<file path="config.mk">
export PLATFORM = ihp-sg13g2
export DESIGN_NAME = scan_frame_loader
export DESIGN_NICKNAME = d
export VERILOG_FILES = /design/src/rtl/scan_frame_loader_pkg.sv /design/src/rtl/scan_frame_loader_piso.sv /design/src/rtl/scan_frame_loader.sv
export SDC_FILE = /design/constraint.sdc
export NUM_CORES = 1
export LEC_CHECK = 0
export BUFFER_PORTS_ARGS = -buffer_cell sg13g2_buf_2
export CAP_MARGIN = 20
export CORE_MARGIN = 24
export CORE_UTILIZATION = 50
export DETAILED_ROUTE_END_ITERATION = 7
export GPL_TIMING_DRIVEN = 1
export PLACE_DENSITY = 0.8
export SLEW_MARGIN = 40
export SYNTH_ARGS = -nofsm -noshare
export SYNTH_HDL_FRONTEND = slang
export SYNTH_SLANG_ARGS = --single-unit
</file>
<file path="constraint.sdc">
create_clock -name clk -period 1.4 [get_ports clk]
set_clock_uncertainty 0.05 [all_clocks]
set_input_delay 0 -clock clk [delete_from_list [all_inputs] [get_ports clk]]
set_output_delay 0 -clock clk [all_outputs]
set_load 0.005 [all_outputs]
</file>
<file path="src/rtl/scan_frame_loader_pkg.sv">
`default_nettype none
// ============================================================================
//  Module      : scan_frame_pkg
//  Description : Shared types and constants for the scan frame loader:
//                FSM state encoding, default frame width / settle time and
//                the counter-width helper.
//  Revision    : 1.0 - initial release
// ============================================================================
package scan_frame_pkg;

   typedef enum logic [1:0] {
      ST_IDLE   = 2'd0,
      ST_SHIFT  = 2'd1,
      ST_APPLY  = 2'd2,
      ST_SETTLE = 2'd3
   } state_e;

   localparam int c_def_width  = 8;
   localparam int c_def_settle = 1;

   // Settle counter holds SETTLE-1, SETTLE in 1..15.
   localparam int c_settle_cnt_w = 4;

   // Width of a counter that must hold the value w itself.
   function automatic int cnt_width(input int w);
      return $clog2(w + 1);
   endfunction

   localparam int c_def_cnt_w = cnt_width(c_def_width);

endpackage
`default_nettype wire

</file>
<file path="src/rtl/scan_frame_loader_piso.sv">
`default_nettype none
// ============================================================================
//  Module      : scan_piso
//  Description : Parallel-load, serial-out shifter for captured results.
//                A load presents data_i[0] on the following cycle and then
//                one bit per cycle, LSB first, for WIDTH cycles. No
//                backpressure.
//  Ports       : clk     - clock
//                reset   - asynchronous active-high reset
//                load_i  - load data_i and start a WIDTH-bit burst
//                data_i  - parallel word to serialize
//                bit_o   - serial bit (registered)
//                valid_o - bit_o is valid (registered)
//  Revision    : 1.0 - initial release
// ============================================================================
module scan_piso
   import scan_frame_pkg::*;
#(
   parameter int WIDTH = c_def_width
) (
   input  logic             clk,
   input  logic             reset,
   input  logic             load_i,
   input  logic [WIDTH-1:0] data_i,
   output logic             bit_o,
   output logic             valid_o
);

   localparam int                 c_cnt_w = cnt_width(WIDTH);
   localparam logic [c_cnt_w-1:0] c_full  = c_cnt_w'(WIDTH);

   logic [WIDTH-1:0]   sr_q, sr_d;
   logic [c_cnt_w-1:0] cnt_q, cnt_d;
   logic               valid_q, valid_d;

   always_comb begin
      sr_d  = sr_q;
      cnt_d = cnt_q;
      if (load_i) begin
         sr_d  = data_i;
         cnt_d = c_full;
      end else if (cnt_q != '0) begin
         // Zeros shift in, so bit_o rests at 0 once the burst is over.
         sr_d  = sr_q >> 1;
         cnt_d = cnt_q - c_cnt_w'(1);
      end
      // Valid is registered alongside the shifter so it tracks cnt_q != 0.
      valid_d = (cnt_d != '0);
   end

   always_ff @(posedge clk or posedge reset) begin
      if (reset) begin
         sr_q    <= '0;
         cnt_q   <= '0;
         valid_q <= 1'b0;
      end else begin
         sr_q    <= sr_d;
         cnt_q   <= cnt_d;
         valid_q <= valid_d;
      end
   end

   assign bit_o   = sr_q[0];
   assign valid_o = valid_q;

endmodule
`default_nettype wire

</file>
<file path="src/rtl/scan_frame_loader.sv">
`default_nettype none
// ============================================================================
//  Module      : scan_frame_loader
//  Description : Serial-to-parallel stimulus loader and result capturer for
//                an 8-in/8-out user slot. Shifts a WIDTH-bit frame in LSB
//                first, applies it to user_in, waits SETTLE cycles, captures
//                user_out and streams it back LSB first.
//  Ports       : clk          - clock
//                reset        - asynchronous active-high reset
//                sd_in        - serial stimulus bit
//                sd_valid     - sd_in valid
//                sd_ready     - loader accepts a bit (decoded from FSM)
//                user_in      - stimulus word to the user slot (registered)
//                user_out     - response word from the user slot
//                sd_out       - serial result bit (registered)
//                sd_out_valid - sd_out valid (registered)
//                frame_done   - one-cycle pulse after capture (registered)
//  Revision    : 1.0 - initial release
// ============================================================================
module scan_frame_loader
   import scan_frame_pkg::*;
#(
   parameter int WIDTH  = c_def_width,   // must be >= 2
   parameter int SETTLE = c_def_settle   // 1..15
) (
   input  logic             clk,
   input  logic             reset,
   input  logic             sd_in,
   input  logic             sd_valid,
   output logic             sd_ready,
   output logic [WIDTH-1:0] user_in,
   input  logic [WIDTH-1:0] user_out,
   output logic             sd_out,
   output logic             sd_out_valid,
   output logic             frame_done
);

   localparam int                        c_bit_cnt_w   = cnt_width(WIDTH);
   localparam logic [c_bit_cnt_w-1:0]    c_last_bit    = c_bit_cnt_w'(WIDTH - 1);
   localparam logic [c_settle_cnt_w-1:0] c_settle_init = c_settle_cnt_w'(SETTLE - 1);

   state_e                    state_q, state_d;
   logic [WIDTH-1:0]          in_sr_q, in_sr_d;
   logic [WIDTH-1:0]          user_in_q, user_in_d;
   logic [c_bit_cnt_w-1:0]    bit_cnt_q, bit_cnt_d;
   logic [c_settle_cnt_w-1:0] settle_cnt_q, settle_cnt_d;
   logic                      frame_done_q, frame_done_d;
   logic                      capture;

   always_comb begin
      state_d      = state_q;
      in_sr_d      = in_sr_q;
      user_in_d    = user_in_q;
      bit_cnt_d    = bit_cnt_q;
      settle_cnt_d = settle_cnt_q;
      frame_done_d = 1'b0;
      capture      = 1'b0;
      sd_ready     = 1'b0;

      case (state_q)
         ST_IDLE, ST_SHIFT: begin
            sd_ready = 1'b1;
            if (sd_valid) begin
               // Enter at the MSB so the first bit ends up in bit 0.
               in_sr_d = {sd_in, in_sr_q[WIDTH-1:1]};
               if (bit_cnt_q == c_last_bit) begin
                  bit_cnt_d = '0;
                  state_d   = ST_APPLY;
               end else begin
                  bit_cnt_d = bit_cnt_q + c_bit_cnt_w'(1);
                  state_d   = ST_SHIFT;
               end
            end
         end

         ST_APPLY: begin
            user_in_d    = in_sr_q;
            settle_cnt_d = c_settle_init;
            state_d      = ST_SETTLE;
         end

         ST_SETTLE: begin
            if (settle_cnt_q == '0) begin
               capture      = 1'b1;
               frame_done_d = 1'b1;
               state_d      = ST_IDLE;
            end else begin
               settle_cnt_d = settle_cnt_q - c_settle_cnt_w'(1);
            end
         end

         default: state_d = ST_IDLE;
      endcase
   end

   always_ff @(posedge clk or posedge reset) begin
      if (reset) begin
         state_q      <= ST_IDLE;
         in_sr_q      <= '0;
         user_in_q    <= '0;
         bit_cnt_q    <= '0;
         settle_cnt_q <= '0;
         frame_done_q <= 1'b0;
      end else begin
         state_q      <= state_d;
         in_sr_q      <= in_sr_d;
         user_in_q    <= user_in_d;
         bit_cnt_q    <= bit_cnt_d;
         settle_cnt_q <= settle_cnt_d;
         frame_done_q <= frame_done_d;
      end
   end

   assign user_in    = user_in_q;
   assign frame_done = frame_done_q;

   // Capture happens on the same edge that loads the output shifter.
   scan_piso #(
      .WIDTH (WIDTH)
   ) u_piso (
      .clk     (clk),
      .reset   (reset),
      .load_i  (capture),
      .data_i  (user_out),
      .bit_o   (sd_out),
      .valid_o (sd_out_valid)
   );

endmodule
`default_nettype wire

</file>
; ---- Word-level counts from Yosys, hierarchy flattened
; Index checks and enable logic that the tools add are counted.
[op_classes]
n_addsub = 3
eq_ne = 7
muxes = 14
n_reduce_logical = 10
[op_table]
columns = operator, n
row1 = $mux W4, 4
row2 = $mux W8, 2
row3 = $pmux W4 S2, 1
row4 = $reduce_bool A4 Y1, 2
row5 = $sub A4 B1 Y4 const B, 2
row6 = $mux W2, 3
row7 = $ne A2 B2 Y1 const B, 3
row8 = $pmux W2 S3, 1
row9 = $reduce_and A2 Y1, 3
row10 = $add A4 B1 Y4 const B, 1
row11 = $eq A2 B2 Y1 const B, 2
row12 = $eq A4 B3 Y1 const B, 1
row13 = $logic_not A4 Y1, 1
row14 = $reduce_bool A2 Y1, 2
row15 = $mux W1, 3
row16 = $eq A2 B1 Y1 const B, 1
row17 = $logic_not A2 Y1, 1
row18 = $reduce_or A2 Y1, 1
[totals]
register_bits = 40
output_inout_bits = 12

; ---- Depth between registers and ports, before layout
[logic_depth]
depth_word = 5
ltp_mapped = 4

; ---- Hierarchy
; A second synthesis with hierarchy kept.
[unflattened]
cells_unflattened = 124
area_unflattened_um2 = 3089.9
[modules_own_cells]
columns = module, instances, cells_per_inst, area_per_inst_um2, seq_area_each_um2
row1 = scan_frame_loader, 1, 80, 2010.3, 1322.7
row2 = scan_piso, 1, 44, 1079.6, 636.9

; ---- Worst setup path after synthesis
; OpenSTA, ideal clock, no wires.
[synth_path]
kind = register -> register
start = register u_piso.cnt_q[1]
end = register u_piso.sr_q[0]
setup_time_ps = 122
arrival_time_ps = 908
path_slack_ps = 320
stages_incl_launch_ff = 4
n_path_buf = 0
synth_period_minus_slack_ps = 1080
path_cell_list = dfrbpq_1 > nor4_2 > mux2_1 > mux2_1
[synth_between]
elab_chain_cells = 2
[synth_rtl]
columns = element, line
row1 = "start, declared", scan_frame_loader_piso.sv:33  ; logic [c_cnt_w-1:0] cnt_q, cnt_d;
row2 = "start signal, assigned", scan_frame_loader_piso.sv:58  ; cnt_q <= cnt_d;
row3 = $reduce_bool A4 Y1, scan_frame_loader_piso.sv:42  ; end else if (cnt_q != '0) begin
row4 = $reduce_bool A2 Y1 (no source line), -
row5 = "end signal, assigned", scan_frame_loader_piso.sv:57  ; sr_q <= sr_d;
row6 = "end, declared", scan_frame_loader_piso.sv:32  ; logic [WIDTH-1:0] sr_q, sr_d;
; No other way between the ends.
; A chain may end at the register's enable or synchronous reset.

; ---- Worst setup path after layout
[layout_path]
start = register settle_cnt_q[0]
end = register u_piso.sr_q[5]
[layout_between]
elab_chain_cells = 4
word_cells_on_any_way = 5
cone_classes = mux (3) / reduce/logical (2)
[layout_rtl]
columns = element, line
row1 = "start, declared", scan_frame_loader.sv:46  ; logic [c_settle_cnt_w-1:0] settle_cnt_q, settle_cnt_d;
row2 = "start signal, assigned", scan_frame_loader.sv:109  ; settle_cnt_q <= settle_cnt_d;
row3 = $logic_not A4 Y1 *, scan_frame_loader.sv:83  ; if (settle_cnt_q == '0) begin
row4 = $mux W1 *, scan_frame_loader.sv:83
row5 = $mux W1 *, scan_frame_loader.sv:60  ; case (state_q)
row6 = $mux W8 / $reduce_bool A2 Y1 (equally long branches), -
; Mark *: on every way between the ends. The rest lies on a longest branch, timed or not.

==> impl_metrics.sql <==
INSERT INTO impl_metrics (metric_group, metric, value, unit) VALUES
('run_status', 'status', 'finished, final reports clean', ''),
('sta', 'slew_headroom', '0.883', ''),
('synth', 'mappedNetlistArea', '3030', 'sq um'),
('grt', 'grt_antenna_before_repair', '0', ''),
('sta', 'setup_tns', '0', 'ns'),
('sta', 'report.final.hold_viol_count', '0', ''),
('sta', 'final_min_period', '1.21', 'ns'),
('detailed_routing', 'metal2_routed_length', '2740', 'um'),
('sta', 'slew_violations', '0', ''),
('clock_network', 'clk_latency', '0.22', 'ns'),
('detailed_routing', 'number_of_detailed_routing_iterations_run_before_antenna_repair', '4', ''),
('sta', 'post-route-worst-setup-slack', '0.192', 'ns'),
('power_and_ir_drop', 'p_leak', '148', 'nW'),
('synth', 'synth_top_cell_by_area', 'dfrbpq_1', ''),
('sta', 'worst_pin_slew', '0.294', 'ns'),
('detailed_routing', 'wl_metal3', '2050', 'um'),
('grt', 'globalRoute.totalOverflow', '0', ''),
('clock_network', 'cts_repair_resize_count', '0', ''),
('cells_and_area', 'drive_above_1_share', '0.207', ''),
('placed_design', 'total_cell_area_at_the_placement_stage', '3310', 'sq um'),
('detailed_routing', 'drt.antenna.violating_nets', '0', ''),
('floorplan', 'starting_density_of_the_core', '0.543', ''),
('power_and_ir_drop', 'report.power.total', '3.75', 'mW'),
('placed_design', 'number_of_placed_instances_taps_included', '156', ''),
('floorplan', 'number_of_rows_created_at_floorplan', '19', ''),
('floorplan', 'floorplan.die.width', '126', 'um'),
('clock_network', 'tritoncts', 'built', ''),
('detailed_routing', 'routed_wl', '4890', 'um'),
('floorplan', 'die-area', '15800', 'sq um'),
('sta', 'fanout_violations', '0', ''),
('grt', 'grtUsageTotal', '0.0470', ''),
('placed_design', 'detailedPlacementHpwl', '3660', 'um'),
('sta', 'setup_repair_after_global_routing_missed_its_margin', 'no', ''),
('detailed_routing', 'routed_vias_inst', '6.14', ''),
('clock_network', 'path_clk_slew', '0.04', 'ns'),
('cells_and_area', 'final_common_cell', 'dfrbpq_1', ''),
('floorplan', 'num_tap_cells', '0', ''),
('synth', 'netlist_top_cells_area', 'dfrbpq_1 65%, mux2_1 19%, o21ai_1 2.7%', ''),
('critical_path', 'worst_setup_path_end_kind', 'register', ''),
('detailed_routing', 'first_iter_violations', '76', ''),
('synth', 'synthesis.area_per_instance', '24.4', 'sq um'),
('synth', 'yosysWarningCount', '1', ''),
('clock_network', 'cts.root.buffer_cell', 'buf_4', ''),
('placed_design', 'place_congestion', '0.479', ''),
('synth', 'synth_top_area_share', '0.647', ''),
('critical_path', 'worst_ep_required_time', '1.45', 'ns'),
('clock_network', 'numCtsBuffers', '9', ''),
('cells_and_area', 'final_cell_mix', '40 x dfrbpq_1, 31 x mux2_1, 24 x buf_2', ''),
('detailed_routing', 'drcViolationCount', '0', ''),
('grt', 'grt_max_degree', '9', ''),
('critical_path', 'timing.critical_path.fanout_max', '7', ''),
('clock_network', 'cts-root-to-sink-buffers', '2', ''),
('cells_and_area', 'layout.cells.non_filler', '174', ''),
('synth', 'synthesis.nets', '136', ''),
('sta', 'setup_viol_count_final', '0', ''),
('grt', 'grt_first_pass_wirelength', '8000', 'um'),
('power_and_ir_drop', 'power_per_cell_area', '1050', 'nW/um^2'),
('critical_path', 'crit_path_class', 'register to register', ''),
('placed_design', 'port_buffers', '23', ''),
('detailed_routing', 'num_vias', '1069', ''),
('floorplan', 'num_io_pins', '24', ''),
('detailed_routing', 'post_drt_wl_per_cell', '28.1', 'um'),
('sta', 'timing.final.crit_share', '0.863', ''),
('clock_network', 'tritoncts_num_sinks', '40', ''),
('cells_and_area', 'area_growth_syn_to_layout', '18.3', '%'),
('synth', 'synth.distinct_cells', '22', ''),
('run', 'maxCapViolations', '0', ''),
('critical_path', 'cp-start-kind', 'register', ''),
('cells_and_area', 'finish.instance_area', '3580', 'sq um'),
('sta', 'timing.hold.ws', '0.0212', 'ns'),
('floorplan', 'coreArea', '5580', 'sq um');
-- kinds of logic after synthesis --
| kind of cell | share of synthesized area |
|---|---|
| and+or+nand+nor | 0.0940 |
| AOI/OAI and AO/OA | 0.0473 |
| buffers and inverters | 0.0120 |
| muxes | 0.186 |
| xor gates and xnor gates | 0.0144 |
| DFF | 0.647 |
-- cell usage after synthesis --
library cell	n
a21oi_1	4
nand3b_1	1
nor2_2	1
nand4_1	3
nand2_1	4
dfrbpq_1	40
and2_1	4
nor3_1	4
xnor2_1	2
xor2_1	1
inv_1	4
or4_2	1
nand3_1	2
o21ai_1	9
or3_1	1
nor4_2	1
nor2b_1	3
or2_1	1
buf_1	2
mux2_1	31
nor2_1	3
a21o_1	2
-- what timing repair did --
| action | CTS | global route |
|---|---|---|
| hold buffers | 9 | 0 |
| setup endpoints to repair | 0 | 0 |
| setup buffers | 0 | 0 |
| endpoints found under the hold margin | 9 | 0 |
-- sequential cells by signal, summed over array words and instances, names as in the netlist --
register	cells
bit_cnt_q	4
frame_done	1
in_sr_q	8
settle_cnt_q	4
state_q	2
u_piso.cnt_q	4
u_piso.sr_q	8
u_piso.valid_o	1
user_in	8
-- metal layers --
metal	part of all wire	track usage	up-vias
Metal4	0.020	0	0
Metal2	0.56	0.127	479
Metal5	0	0	-
Metal3	0.42	0.0681	16
Metal1	-	-	574
-- critical path, cell delays in order (launching register included) --
cell      delay (ns)
dfrbpq_1        0.22
nor2_1          0.11
nand4_1         0.30
buf_1           0.23
mux2_1          0.18
-- worst paths after layout --
kind	startpoint	end	slack, ns	cells past startpoint
max in group asynchronous	reset	u_piso.cnt_q[1]	0.83	4
min	sd_valid	bit_cnt_q[0]	0.02	3
min in group asynchronous	reset	in_sr_q[7]	0.14	3
max reg2reg	settle_cnt_q[0]	u_piso.sr_q[5]	0.19	4
min reg2reg	bit_cnt_q[3]	bit_cnt_q[3]	0.25	1
max	settle_cnt_q[0]	u_piso.sr_q[5]	0.19	4
-- power breakdown --
| group | internal [mW] | total [mW] | switching [mW] |
|---|---|---|---|
| clock | 0.235 | 0.468 | 0.232 |
| combinational | 0.541 | 0.860 | 0.318 |
| sequential | 2.20 | 2.43 | 0.228 |
| total | 2.98 | 3.75 | 0.779 |
-- layout make-up --
cell class / instances / area (sq um)
inverters: 4 / 21.8
multi-input cells: 78 / 1030
repair buffers: 43 / 437
fillers: 272 / 2000
flip-flops and latches: 40 / 1960
clock buffers: 9 / 131
(Power assumes the default switching activity.)
